**src/rtl/fetch_unit.sv**
```systemverilog
// fetch_unit
// Instruction fetch stage of the RV32I core. Owns the program counter, drives
// the word address into a combinational instruction memory, and registers the
// returned word into a one-entry buffer that feeds decode over valid/ready.
// Fetch stops on the all-zero end marker (halt) or on a misaligned redirect
// target (fault). A redirect always wins and can leave either stopped state.
//
// Ports
//   clk            core clock, rising edge
//   rst            asynchronous active-high reset
//   imem_pc        fetch address (the PC register)
//   imem_data      instruction word at imem_pc, same cycle
//   redirect_valid execute requests a PC change
//   redirect_pc    redirect target
//   out_valid      buffer holds an instruction for decode
//   out_ready      decode accepts this cycle
//   out_instr      buffered instruction
//   out_pc         address of out_instr
//   out_pc_plus4   out_pc + 4 (wraps)
//   halted         end marker fetched, fetching stopped
//   fault          misaligned redirect target, fetching stopped
//
// state    | meaning
// ST_RUN   | fetching one word per free buffer slot
// ST_HALT  | zero word seen; pc frozen until a redirect
// ST_FAULT | misaligned redirect seen; pc frozen until an aligned redirect

module fetch_unit #(
   parameter logic [31:0] RESET_PC = 32'h0000_0000
) (
   input  logic        clk,
   input  logic        rst,
   output logic [31:0] imem_pc,
   input  logic [31:0] imem_data,
   input  logic        redirect_valid,
   input  logic [31:0] redirect_pc,
   output logic        out_valid,
   input  logic        out_ready,
   output logic [31:0] out_instr,
   output logic [31:0] out_pc,
   output logic [31:0] out_pc_plus4,
   output logic        halted,
   output logic        fault
);

   localparam logic [1:0] ST_RUN   = 2'd0;
   localparam logic [1:0] ST_HALT  = 2'd1;
   localparam logic [1:0] ST_FAULT = 2'd2;

   logic [31:0] pc;
   logic [1:0]  state;
   logic        buf_free;
   logic        end_marker;
   logic        target_aligned;

   // Slot is free if empty or being drained by decode this cycle.
   assign buf_free       = !out_valid || out_ready;
   assign end_marker     = (imem_data == 32'h0000_0000);
   assign target_aligned = (redirect_pc[1:0] == 2'b00);

   assign imem_pc      = pc;
   assign out_pc_plus4 = out_pc + 32'd4;
   assign halted       = (state == ST_HALT);
   assign fault        = (state == ST_FAULT);

   always_ff @(posedge clk or posedge rst) begin
      if (rst) begin
         pc        <= RESET_PC;
         state     <= ST_RUN;
         out_valid <= 1'b0;
         out_instr <= 32'h0000_0000;
         out_pc    <= 32'h0000_0000;
      end else if (redirect_valid) begin
         // Flush; a handshake completing this cycle is already consumed by decode.
         out_valid <= 1'b0;
         if (target_aligned) begin
            pc    <= redirect_pc;
            state <= ST_RUN;
         end else begin
            state <= ST_FAULT;
         end
      end else begin
         case (state)
            ST_RUN: begin
               if (buf_free) begin
                  if (!end_marker) begin
                     out_valid <= 1'b1;
                     out_instr <= imem_data;
                     out_pc    <= pc;
                     pc        <= pc + 32'd4;
                  end else begin
                     // The zero word never reaches decode; pc parks on it.
                     out_valid <= 1'b0;
                     state     <= ST_HALT;
                  end
               end
            end
            default: begin
               // Stopped: let an already-buffered instruction drain.
               if (out_ready) out_valid <= 1'b0;
            end
         endcase
      end
   end

endmodule
```
**config.mk**
```make
export PLATFORM = asap7
export DESIGN_NAME = fetch_unit
export DESIGN_NICKNAME = d
export VERILOG_FILES = /design/src/rtl/fetch_unit.sv
export SDC_FILE = /design/constraint.sdc
export NUM_CORES = 1
export LEC_CHECK = 0
export ABC_AREA = 1
export BUFFER_PORTS_ARGS = -buffer_cell BUFx2_ASAP7_75t_R
export CAP_MARGIN = 20
export CORE_ASPECT_RATIO = 2
export CORE_MARGIN = 1
export CORE_UTILIZATION = 50
export CORNER = BC
export CTS_CLUSTER_SIZE = 10
export DETAILED_ROUTE_END_ITERATION = 8
export GPL_TIMING_DRIVEN = 0
export PLACE_DENSITY = 0.84
export REMOVE_ABC_BUFFERS = 1
export SYNTH_ARGS = -nofsm -noshare
export SYNTH_HDL_FRONTEND = slang
export SYNTH_SLANG_ARGS = --single-unit
```
**constraint.sdc**
```tcl
# times in ps, capacitances in fF
create_clock -name clk -period 252 [get_ports clk]
set_input_delay 12.6 -clock clk [delete_from_list [all_inputs] [get_ports clk]]
set_output_delay 12.6 -clock clk [all_outputs]
set_load 2 [all_outputs]
```
# == Word-level counts from Yosys, hierarchy flattened ==
# Cells that the tools add are included.
# word_totals
ff_bits,99
latch_bits,0
mem_bits_rw,0
romBits,0
memories,0
# op_classes
n_addsub,2
mul,0
n_div,0
order_cmp,0
n_eq_ne,5
shifts,0
mux,15
bitwise,2
reduce_logical,13
# op_table
cell,count
$mux 32,5
$add 32x3->32 const B,2
$logic_not 32->1,1
$mux 2,5
$reduce_and 4->1,2
$reduce_bool 2->1,3
$mux 1,5
$logic_not 2->1,2
$ne 3x3->1 const B,1
$reduce_and 3->1,1
$reduce_bool 3->1,1
$eq 2x1->1 const B,1
$eq 2x2->1 const B,1
$ne 2x1->1 const B,1
$ne 2x2->1 const B,1
$not 1->1,2
$reduce_and 2->1,1
$logic_not 1->1,1
$logic_or 1x1->1,1

# == Depth between registers and ports, before layout ==
# Gate-level depths: netlist (run 1).
# depth
depth_word,5
mapped_depth,10
depth_no_buf,9

# == Least setup slack after synthesis (run 1) ==
# No wires, ideal clock.
# synth_timing
path_kind,flip-flop to output port
from,register out_pc[2]
to,output out_pc_plus4[16]
t_arrival_ps,192.5
required_time_ps,239.4
setup_slack_ps,46.9
path_stages_with_launch,10
path_buffers,0
cell_sequence,DFFASRHQNx1 -> NOR2x1 -> AND3x2 -> INVx1 -> NOR2x2 -> NAND2x2 -> INVx2 -> NAND2x1 -> NOR2x1 -> XOR2x2
# synth_via
elab_chain_len,1
# synth_rtl
item,line,rtl
"start, declared",40,"output logic [31:0] out_pc,"
"start signal, assigned",89,out_pc <= pc;
$add 32x3->32,62,assign out_pc_plus4 = out_pc + 32'd4;
"end, declared",41,"output logic [31:0] out_pc_plus4,"
# No other way between the ends.

# == Worst setup path in the final report (run 1) ==
# layout_timing
from,register out_pc[2]
to,output out_pc_plus4[20]
# Same word-level chain as after synthesis.

==> results of run 1 <==
[final cells by class]
cell class / instances / area (µm²) / area share (%)
Inverter: 118 / 5.35 / 3.89
Clock buffer: 13 / 1.52 / 1.10
Clock inverter: 3 / 0.248 / 0.180
Timing Repair Buffer: 396 / 31.4 / 22.8
Tie cell: 99 / 4.33 / 3.14
Tap cell: 146 / 4.26 / 3.09
Multi-Input combinational cell: 519 / 53.1 / 38.6
Sequential cell: 99 / 37.5 / 27.2
[cell usage in the layout, fill, tap and decap left out, types with 3 or more instances in the layout]
| cell | count |
|---|---|
| NOR2x1_ASAP7_75t_R | 174 |
| AO21x1_ASAP7_75t_R | 77 |
| NAND3x1_ASAP7_75t_R | 8 |
| AND4x1_ASAP7_75t_R | 7 |
| INVx1_ASAP7_75t_R | 108 |
| BUFx8_ASAP7_75t_R | 3 |
| AOI21x1_ASAP7_75t_R | 33 |
| BUFx16f_ASAP7_75t_R | 5 |
| NOR2x2_ASAP7_75t_R | 9 |
| NAND2x1_ASAP7_75t_R | 69 |
| OR2x2_ASAP7_75t_R | 10 |
| NAND2x2_ASAP7_75t_R | 6 |
| BUFx4_ASAP7_75t_R | 9 |
| BUFx3_ASAP7_75t_R | 33 |
| TIEHIx1_ASAP7_75t_R | 99 |
| DFFASRHQNx1_ASAP7_75t_R | 99 |
| XOR2x2_ASAP7_75t_R | 38 |
| INVx3_ASAP7_75t_R | 4 |
| OAI21x1_ASAP7_75t_R | 33 |
| OA21x2_ASAP7_75t_R | 5 |
| OR4x1_ASAP7_75t_R | 13 |
| INVx2_ASAP7_75t_R | 7 |
| AND2x2_ASAP7_75t_R | 19 |
| XOR2x1_ASAP7_75t_R | 4 |
| BUFx2_ASAP7_75t_R | 353 |
[cells by family after synthesis]
kind of cell	synth area share (%)
and+or+nand+nor	30.4
other	0.0443
xor gates and xnor gates	6.88
buffers and inverters	8.86
DFF	38.0
AOI/OAI and AO/OA	15.8
[per-stage QoR]
step / power [mW] / hold slack [ps] / util (%)
after floorplan: 1.91 / 13.2 / -
after global placement: 2.32 / 28.8 / 60.7
after detailed placement: 2.33 / 29.0 / 62.0
after CTS: 2.81 / 0.332 / 70.0
after global routing: 2.94 / 0.453 / 70.7
final: 2.84 / 3.69 / 70.7
[how the worst min path moves through the flow]
stage / startpoint / endpoint / slack, ps / depth (start not counted)
5_1_grt: redirect_pc[26] / imem_pc[26] / 0.5 / 5
3_3_place_gp: imem_data[8] / out_instr[8] / 29 / 2
6_report: redirect_pc[31] / imem_pc[31] / 4 / 5
2_1_floorplan: redirect_valid / imem_pc[28] / 13 / 2
3_5_place_dp: imem_data[24] / out_instr[24] / 29 / 2
4_1_cts: redirect_pc[31] / imem_pc[31] / 0.3 / 5
[registers in the layout (all words and copies together), names as in the netlist]
register,flops
out_valid,1
imem_pc,32
out_pc,32
state,2
out_instr,32
[worst reg2reg max path, delay by kind of cell, from the launching register on]
| kind | cells | stage delay [ps] |
|---|---|---|
| buffers and inverters | 5 | 86 |
| AO/OA/AOI/OAI | 2 | 28 |
| flip-flops | 1 | 51 |
| AND/OR/NAND/NOR | 3 | 65 |
[where the power goes]
part	internal [mW]	switching (mW)	total, mW
combinational	0.761	0.745	1.51
sequential	0.762	0.222	0.983
clock	0.151	0.203	0.354
[per-layer routing]
metal	vias up	track usage, %	wire, µm	share of wire (%)
M1	3211	-	-	-
M2	4381	19.8	692	27
M3	445	28.8	1470	57
M4	131	4.04	240	9.4
M5	0	5.38	159	6.2
M6	0	0	0	0
M7	-	0	0	0
[timing repair]
item | 4_1_cts | 5_1_grt
hold buffers | 159 | 4
endpoints found under the hold margin | 97 | 6
endpoints found under the setup margin | 90 | 69
pin swaps | 12 | 11
resized for setup | 19 | 6
setup buffers | 15 | 10
cloned | 0 | 1
==> results_dict.tcl, run 1 <==
set metrics [dict create \
    postLayoutSetupSlackWorst_ps -16.6 \
    htree_levels 3 \
    post-synth-top-count-cell "NOR2x1_ASAP7_75t_R" \
    clk-insertion-delay-late_ps 52 \
    routabilityCongestion 0.625 \
    worst_slew_pin_slew_ps 125 \
    reg2reg_slack_ps 7 \
    synth.cell_area_um2 98.7 \
    endpoint_of_the_lowest_slack_register_to_register_path "imem_pc[27]" \
    cp-endpoint "out_pc_plus4[20]" \
    synth-seq-area-share_pct 38.0 \
    ff2ff_path_depth 10 \
    cp.arrival_ps 256 \
    netlist.area_leader.share_pct 38.0 \
    design.core.area_um2 195 \
    synthArstFlopShare_pct 100 \
    yosysWarnings 1 \
    cpMostUsedCell "NOR2x1_ASAP7_75t_R" \
    post-route-drc-count 0 \
    drt_wl_total_um 2560 \
    period_minus_ws_final_ps 269 \
    place.detailed.instances 1188 \
    areaGrowthSynthToFinish_pct 39.5 \
    route.vias.total 8168 \
    initial_utilization_pct 50.7 \
    worstSetupStartpointType "flop" \
    synth_common_cells "175 x NOR2x1_ASAP7_75t_R, 113 x INVx1_ASAP7_75t_R, 99 x DFFASRHQNx1_ASAP7_75t_R" \
    ys_dominant_reg_cell "DFFASRHQNx1_ASAP7_75t_R" \
    tritoncts "built" \
    violations_in_the_final_reports "setup timing" \
    worst_path_largest_cell_delay_ps 47 \
    place_area_um2 121 \
    setup_violations 16 \
    final_max_slew_viol_count 0 \
    antenna_violating_nets_post_route 0 \
    grt_usage_pct 12.1 \
    grt_max_degree 43 \
    chipHeight_um 21.9 \
    cts_max_path_buffers 2 \
    fill_cells 978 \
    firstDrtPassIters 5 \
    crit_path_start "out_pc[2]" \
    maxSlewHeadroom_pct 61.0 \
    outcome "finished with violations" \
    vdd.ir_drop.worst_v 0.00723 \
    fmaxAchievable_ghz 3.72 \
    postSynthAreaPerCell_um2 0.128 \
    cts.clk_slew.worst_paths_ps 21 \
    leakage_nw 70.5 \
    final_layout_size_suffix_gt1_share_pct 41.2 \
    antennaDiodeCount 0 \
    layout.nets 1310 \
    setup.worst_path.class "reg2out" \
    via_per_inst 5.86 \
    cp_num_buf_inv 1 \
    globalRouteOverflowTotal 0 \
    fin_cells 1393 \
    synthesis.instances 769 \
    synth.largest_area_cell "DFFASRHQNx1_ASAP7_75t_R" \
    highest_delay_cell_along_the_critical_path "DFFASRHQNx1_ASAP7_75t_R" \
    worst_setup_path_end_kind "output port" \
    rows 73 \
    place_hpwl_um 1890 \
    critPathRequiredTime_ps 239 \
    timing.final.hold_violations 0 \
    timing.critical_path.max_delay_family "simple AND/OR/NAND/NOR gates" \
    fin_area_um2 138 \
    routedWlPerCell_um 1.84 \
    cp_num_cells 9 \
    critical_path.cell_chain "NOR2x1 -> AND3x4 -> NAND2x1 -> NOR2x2 -> NAND2x1 -> NOR2x1 -> AND2x2 -> NOR2x1 -> BUFx2" \
    critical_path_peak_fanout 4 \
    io_buffer_count 198 \
    die-width_um 11.9 \
    design.die.area_um2 261 \
    rsz0062_at_grt "yes" \
    drt_first_iter_violations 142 \
    tritoncts.num_buffers 9 \
    synth_top_cells_by_area "DFFASRHQNx1_ASAP7_75t_R 38%, NOR2x1_ASAP7_75t_R 16%, AO21x1_ASAP7_75t_R 6.8%" \
    cts_sinks 99 \
    global_route_wire_length_before_repair_um 3940 \
    worst_skew_ps 5.01 \
    worstHoldPathType "in2reg" \
    synth.distinct_cells 32 \
    boundaryPins 199 \
    power.density_nw_per_um2 20600 \
    vias_in_the_first_global_route 8099 \
    dpl_worst_slack_ps -130 \
    post_route_fraction_of_the_period_consumed_by_the_critical_path_pct 107 \
    ys_seq_elements 99 \
    drv_cap 0 \
    setup_total_negative_slack_ps -175 \
    crit-reg2reg-launch "state[1]" \
    cts_root_buf "BUFx4_ASAP7_75t_R" \
]
Note: power is estimated with default switching activity, not from simulation.
==> run 2, diff against run 1 <==
--- a/config.mk
+++ b/config.mk
@@ -10,12 +10,12 @@
 export CAP_MARGIN = 20
 export CORE_ASPECT_RATIO = 2
 export CORE_MARGIN = 1
-export CORE_UTILIZATION = 50
+export CORE_UTILIZATION = 41
 export CORNER = BC
 export CTS_CLUSTER_SIZE = 10
 export DETAILED_ROUTE_END_ITERATION = 8
 export GPL_TIMING_DRIVEN = 0
-export PLACE_DENSITY = 0.84
+export PLACE_DENSITY = 0.72
 export REMOVE_ABC_BUFFERS = 1
 export SYNTH_ARGS = -nofsm -noshare
 export SYNTH_HDL_FRONTEND = slang
==> results_dict.tcl, run 2 (synthesis gave the netlist of run 1 again) <==
set metrics [dict create \
    power.density_nw_per_um2 21100 \
    route.vias.total 7764 \
    cpMostUsedCell "NOR2x1_ASAP7_75t_R" \
    vdd.ir_drop.worst_v 0.0124 \
    crit_path_start "out_pc[2]" \
    setup_total_negative_slack_ps -0.530 \
    final_common_cell "BUFx2_ASAP7_75t_R" \
    postLayoutSetupSlackWorst_ps -0.324 \
    grt_max_degree 43 \
    tritoncts "built" \
    io_buffer_count 198 \
    maxSlewHeadroom_pct 60.4 \
    place_hpwl_um 1870 \
    setup.worst_path.class "reg2out" \
    drv_cap 0 \
    global_route_wire_length_before_repair_um 3760 \
    post-route-drc-count 0 \
    antenna_violating_nets_post_route 0 \
    fmaxAchievable_ghz 3.96 \
    die-width_um 13.0 \
    grt_usage_pct 9.44 \
    htree_levels 3 \
    routedWlPerCell_um 1.79 \
    switching_share_pct 40.4 \
    drt_wl_total_um 2400 \
    worstSetupStartpointType "flop" \
    critical_path.cell_chain "NOR2x1 -> AND3x4 -> NAND2x1 -> NOR2x2 -> NAND2x1 -> NOR2x1 -> AND2x2 -> NOR2x1 -> BUFx2" \
    critPathRequiredTime_ps 239 \
    outcome "finished with violations" \
    tritoncts.num_buffers 9 \
    cts.clk_slew.worst_paths_ps 16 \
    setup_violations 3 \
    period_minus_ws_final_ps 252 \
    leakage_nw 68.1 \
    timing.final.hold_violations 1 \
    cp.arrival_ps 240 \
    firstDrtPassIters 4 \
    initial_utilization_pct 41.9 \
    final_max_slew_viol_count 0 \
    chipHeight_um 23.9 \
    violations_in_the_final_reports "hold timing, setup timing" \
    layout.nets 1242 \
    dpl_worst_slack_ps -143 \
    highest_delay_cell_along_the_critical_path "DFFASRHQNx1_ASAP7_75t_R" \
    cts_sinks 99 \
    reg2reg_slack_ps 11 \
    final_core_utilization_pct 56.8 \
    fin_hold_ws_ps -1.97 \
    rows 80 \
    worst_slew_pin_slew_ps 127 \
    clk-insertion-delay-late_ps 43 \
    final_layout_size_suffix_gt1_share_pct 38.0 \
    crit-reg2reg-launch "out_valid" \
    cp_num_cells 9 \
    p_clk_share_pct 15.5 \
    design.core.area_um2 236 \
    drt_first_iter_violations 80 \
    routabilityCongestion 0.580 \
    layout_common_cells "293 x BUFx2_ASAP7_75t_R, 172 x NOR2x1_ASAP7_75t_R, 107 x INVx1_ASAP7_75t_R" \
    worst_skew_ps 2.51 \
    comb_power_share_pct 49.5 \
    via_per_inst 5.80 \
    worst_setup_path_end_kind "output port" \
    power_frac_seq_pct 35.0 \
    timing.critical_path.max_delay_family "simple AND/OR/NAND/NOR gates" \
    vias_in_the_first_global_route 7559 \
    cell_internal_power_mw 1.68 \
    cp_num_buf_inv 1 \
    endpoint_of_the_lowest_slack_register_to_register_path "imem_pc[8]" \
    worstHoldPathType "in2async" \
    worst_path_largest_cell_delay_ps 47 \
    switching_power_total_mw 1.14 \
    boundaryPins 199 \
    globalRouteOverflowTotal 0 \
    cts_max_path_buffers 2 \
    critical_path_peak_fanout 3 \
    post_route_fraction_of_the_period_consumed_by_the_critical_path_pct 100 \
    antennaDiodeCount 0 \
    cts_root_buf "BUFx8_ASAP7_75t_R" \
    design.die.area_um2 311 \
    ff2ff_path_depth 10 \
    rsz0062_at_grt "yes" \
    cp-endpoint "out_pc_plus4[20]" \
    areaGrowthSynthToFinish_pct 35.5 \
]
==> run 2: metrics by stage <==
stage	area (µm²)	instances	power [mW]
finish	134	1338	2.82
global route	134	1338	2.93
CTS	133	1332	2.83
detailed placement	121	1202	2.33
global placement	119	1192	2.32
floorplan	99.5	834	1.91
==> run 2: worst min-delay path by stage <==
stage          depth (start not counted)      endpoint       startpoint  slack [ps]
4_1_cts                                4    imem_pc[0]   redirect_pc[1]         0.5
3_5_place_dp                           2  out_instr[3]     imem_data[3]          29
3_3_place_gp                           3   imem_pc[19]  redirect_pc[19]          28
2_1_floorplan                          2   imem_pc[28]   redirect_valid          13
5_1_grt                                3  out_instr[0]              rst           1
6_report                               3  out_instr[0]              rst          -2
==> run 2: power by group through the flow <==
stage	registers [mW]	clock network, mW	logic [mW]
after global placement	1.01	0	1.31
after floorplan	0.979	0	0.929
final	0.987	0.438	1.40
after CTS	0.987	0.445	1.40
after detailed placement	1.00	0	1.32
after global routing	1.00	0.461	1.47
==> run 2: cell type report <==
class | count | area [µm²]
multi-input cells | 518 | 53.1
clock inverters | 3 | 0.248
well taps | 160 | 4.67
flip-flops and latches | 99 | 37.5
inverters | 118 | 5.38
repair buffers | 329 | 26.4
clock buffers | 12 | 2.11
fillers | 1256 | 102
tie cells | 99 | 4.33
==> run 2: worst register-to-register path: cells and delay by family (launching register included) <==
family	cells	stage delay (ps)
buffers and inverters	4	85
AND/OR/NAND/NOR	4	72
AO/OA/AOI/OAI	2	24
flip-flops	1	47
==> run 2: what timing repair did <==
| item | in CTS | in global routing |
|---|---|---|
| hold buffers | 100 | 1 |
| hold endpoints to repair | 92 | 1 |
| pin swaps | 8 | 9 |
| gates resized for setup | 17 | 8 |
| setup buffers | 15 | 5 |
| endpoints found under the setup margin | 70 | 41 |
==> run 2: per-layer routing <==
layer / part of all wire [%] / wire length, µm / track usage (%)
M4: 9.6 / 229 / 3.45
M3: 56 / 1340 / 21.8
M6: 0.042 / 1 / 0
M7: 0 / 0 / 0
M2: 30 / 728 / 17.1
M5: 4.0 / 97 / 3.22
==> run 3, diff against run 2 <==
--- a/config.mk
+++ b/config.mk
@@ -15,6 +15,7 @@
 export CTS_CLUSTER_SIZE = 10
 export DETAILED_ROUTE_END_ITERATION = 8
 export GPL_TIMING_DRIVEN = 0
+export MAX_ROUTING_LAYER = M5
 export PLACE_DENSITY = 0.72
 export REMOVE_ABC_BUFFERS = 1
 export SYNTH_ARGS = -nofsm -noshare
==> results_dict.tcl, run 3 (synthesis gave the netlist of run 1 again) <==
set metrics [dict create \
    outcome "finished with violations" \
    violations_in_the_final_reports "hold timing" \
    post_route_fraction_of_the_period_consumed_by_the_critical_path_pct 99.9 \
    die-width_um 13.0 \
    worstSetupStartpointType "flop" \
    layout_common_cells "293 x BUFx2_ASAP7_75t_R, 172 x NOR2x1_ASAP7_75t_R, 107 x INVx1_ASAP7_75t_R" \
    grt_max_degree 43 \
    final_layout_size_suffix_gt1_share_pct 38.1 \
    cp.arrival_ps 239 \
    p_clk_share_pct 15.5 \
    reg2reg_slack_ps 10 \
    drt_wl_total_um 2400 \
    worstHoldPathType "in2async" \
    fin_cells 1339 \
    crit-reg2reg-launch "state[1]" \
    m2_length_um 760 \
    routabilityCongestion 0.632 \
    cts_sinks 99 \
    final_max_slew_viol_count 0 \
    period_minus_ws_final_ps 252 \
    tritoncts "built" \
    firstDrtPassIters 4 \
    timing.final.hold_violations 1 \
    place_hpwl_um 1870 \
    vias_in_the_first_global_route 7607 \
    post-route-drc-count 0 \
    cp_num_buf_inv 4 \
    leakage_nw 68.1 \
    endpoint_of_the_lowest_slack_register_to_register_path "imem_pc[7]" \
    design.core.area_um2 236 \
    highest_delay_cell_along_the_critical_path "DFFASRHQNx1_ASAP7_75t_R" \
    totalPowerFinal_mw 2.82 \
    switching_share_pct 40.4 \
    maxSlewHeadroom_pct 61.6 \
    worst_path_largest_cell_delay_ps 46 \
    ff2ff_path_depth 10 \
    routedWlPerCell_um 1.79 \
    chipHeight_um 23.9 \
    comb_power_share_pct 49.5 \
    worst_setup_path_end_kind "output port" \
    boundaryPins 199 \
    grt_usage_pct 12.3 \
    fmaxAchievable_ghz 3.97 \
    global_route_wire_length_before_repair_um 3740 \
    cts_root_buf "BUFx8_ASAP7_75t_R" \
    vdd.ir_drop.worst_v 0.0124 \
    antennaDiodeCount 0 \
    worst_skew_ps 2.67 \
    final_core_utilization_pct 56.8 \
    critical_path_peak_fanout 4 \
    antenna_violating_nets_post_route 0 \
    timing.critical_path.max_delay_family "simple AND/OR/NAND/NOR gates" \
    amount_of_wire_on_m3_after_detailed_routing_um 1330 \
    fin_hold_ws_ps -1.13 \
    final_common_cell "BUFx2_ASAP7_75t_R" \
    setup.worst_path.class "reg2out" \
    power.density_nw_per_um2 21100 \
    place_area_um2 121 \
    clk-insertion-delay-late_ps 43 \
    rows 80 \
    via_per_inst 5.78 \
    drv_cap 0 \
    htree_levels 3 \
    route.vias.total 7738 \
    detailroute.wirelength.m4_um 204 \
    design.die.area_um2 311 \
    cell_internal_power_mw 1.68 \
    critPathRequiredTime_ps 239 \
    power_frac_seq_pct 35.0 \
    switching_power_total_mw 1.14 \
    layout.nets 1243 \
    fin_area_um2 134 \
    worst_slew_pin_slew_ps 123 \
    io_buffer_count 198 \
    tritoncts.num_buffers 9 \
    initial_utilization_pct 41.9 \
    rsz0062_at_grt "yes" \
    place.detailed.instances 1202 \
    globalRouteOverflowTotal 0 \
    cts.clk_slew.worst_paths_ps 16 \
    drt_first_iter_violations 111 \
    critical_path.cell_chain "NOR2x1 -> AND3x4 -> INVx3 -> NOR2x2 -> NAND2x2 -> INVx2 -> NAND2x2 -> BUFx3 -> XOR2x2 -> BUFx3" \
    setup_violations 0 \
    areaGrowthSynthToFinish_pct 35.6 \
    cts_max_path_buffers 2 \
]
-- run 3: cell type report --
| type | instances | area (µm²) |
|---|---|---|
| inverter | 118 | 5.38 |
| clock buffer | 12 | 2.11 |
| timing repair buffer | 330 | 26.4 |
| fill | 1259 | 102 |
| tap | 160 | 4.67 |
| clock inverter | 3 | 0.248 |
| tie | 99 | 4.33 |
| sequential | 99 | 37.5 |
| multi-input combinational | 518 | 53.1 |
-- run 3: layer usage --
metal	vias to the layer above	track usage, %	share of wire (%)
M6	0	-	0
M4	91	3.19	8.5
M2	4173	17.3	32
M5	0	3.37	4.1
M1	3076	-	-
M3	398	21.7	56
M7	-	-	0
-- run 3: metrics by stage --
stage	setup TNS (ps)	hold slack [ps]	setup WS (ps)
after detailed placement	-5357	28.9	-143
final	0	-1.13	0.129
after global placement	-26480	28.5	-318
after global routing	-102	0.957	-11.0
after CTS	-10.6	0.461	-5.46
after floorplan	-10922	13.2	-154
-- run 3: power groups by stage --
stage,Clock (mW),Sequential (mW),Combinational (mW)
final,0.437,0.987,1.40
after global routing,0.461,1.00,1.47
after CTS,0.445,0.987,1.40
after detailed placement,0,1.00,1.32
after global placement,0,1.01,1.31
after floorplan,0,0.979,0.929
-- run 3: worst max path at each step --
stage / from / cells past startpoint / slack [ps] / end
final: out_pc[2] / 10 / 0.1 / out_pc_plus4[15]
after CTS: out_pc[3] / 10 / -5 / out_pc_plus4[31]
after detailed placement: redirect_valid / 10 / -143 / imem_pc[5]
after global placement: redirect_valid / 8 / -318 / imem_pc[20]
after global routing: out_pc[2] / 10 / -11 / out_pc_plus4[31]
after floorplan: redirect_valid / 6 / -154 / imem_pc[22]
-- run 3: timing repair --
| item | CTS | global route |
|---|---|---|
| endpoints found under the hold margin | 92 | 1 |
| resized for setup | 17 | 8 |
| setup endpoints to repair | 70 | 42 |
| hold buffers | 100 | 1 |
| pin swaps | 8 | 9 |
| cloned | 0 | 0 |
| setup buffers | 15 | 6 |
-- run 3: tightest hold or removal path, delay by kind of cell --
kind | cells | cell delay [ps]
buffers and inverters | 3 | 57
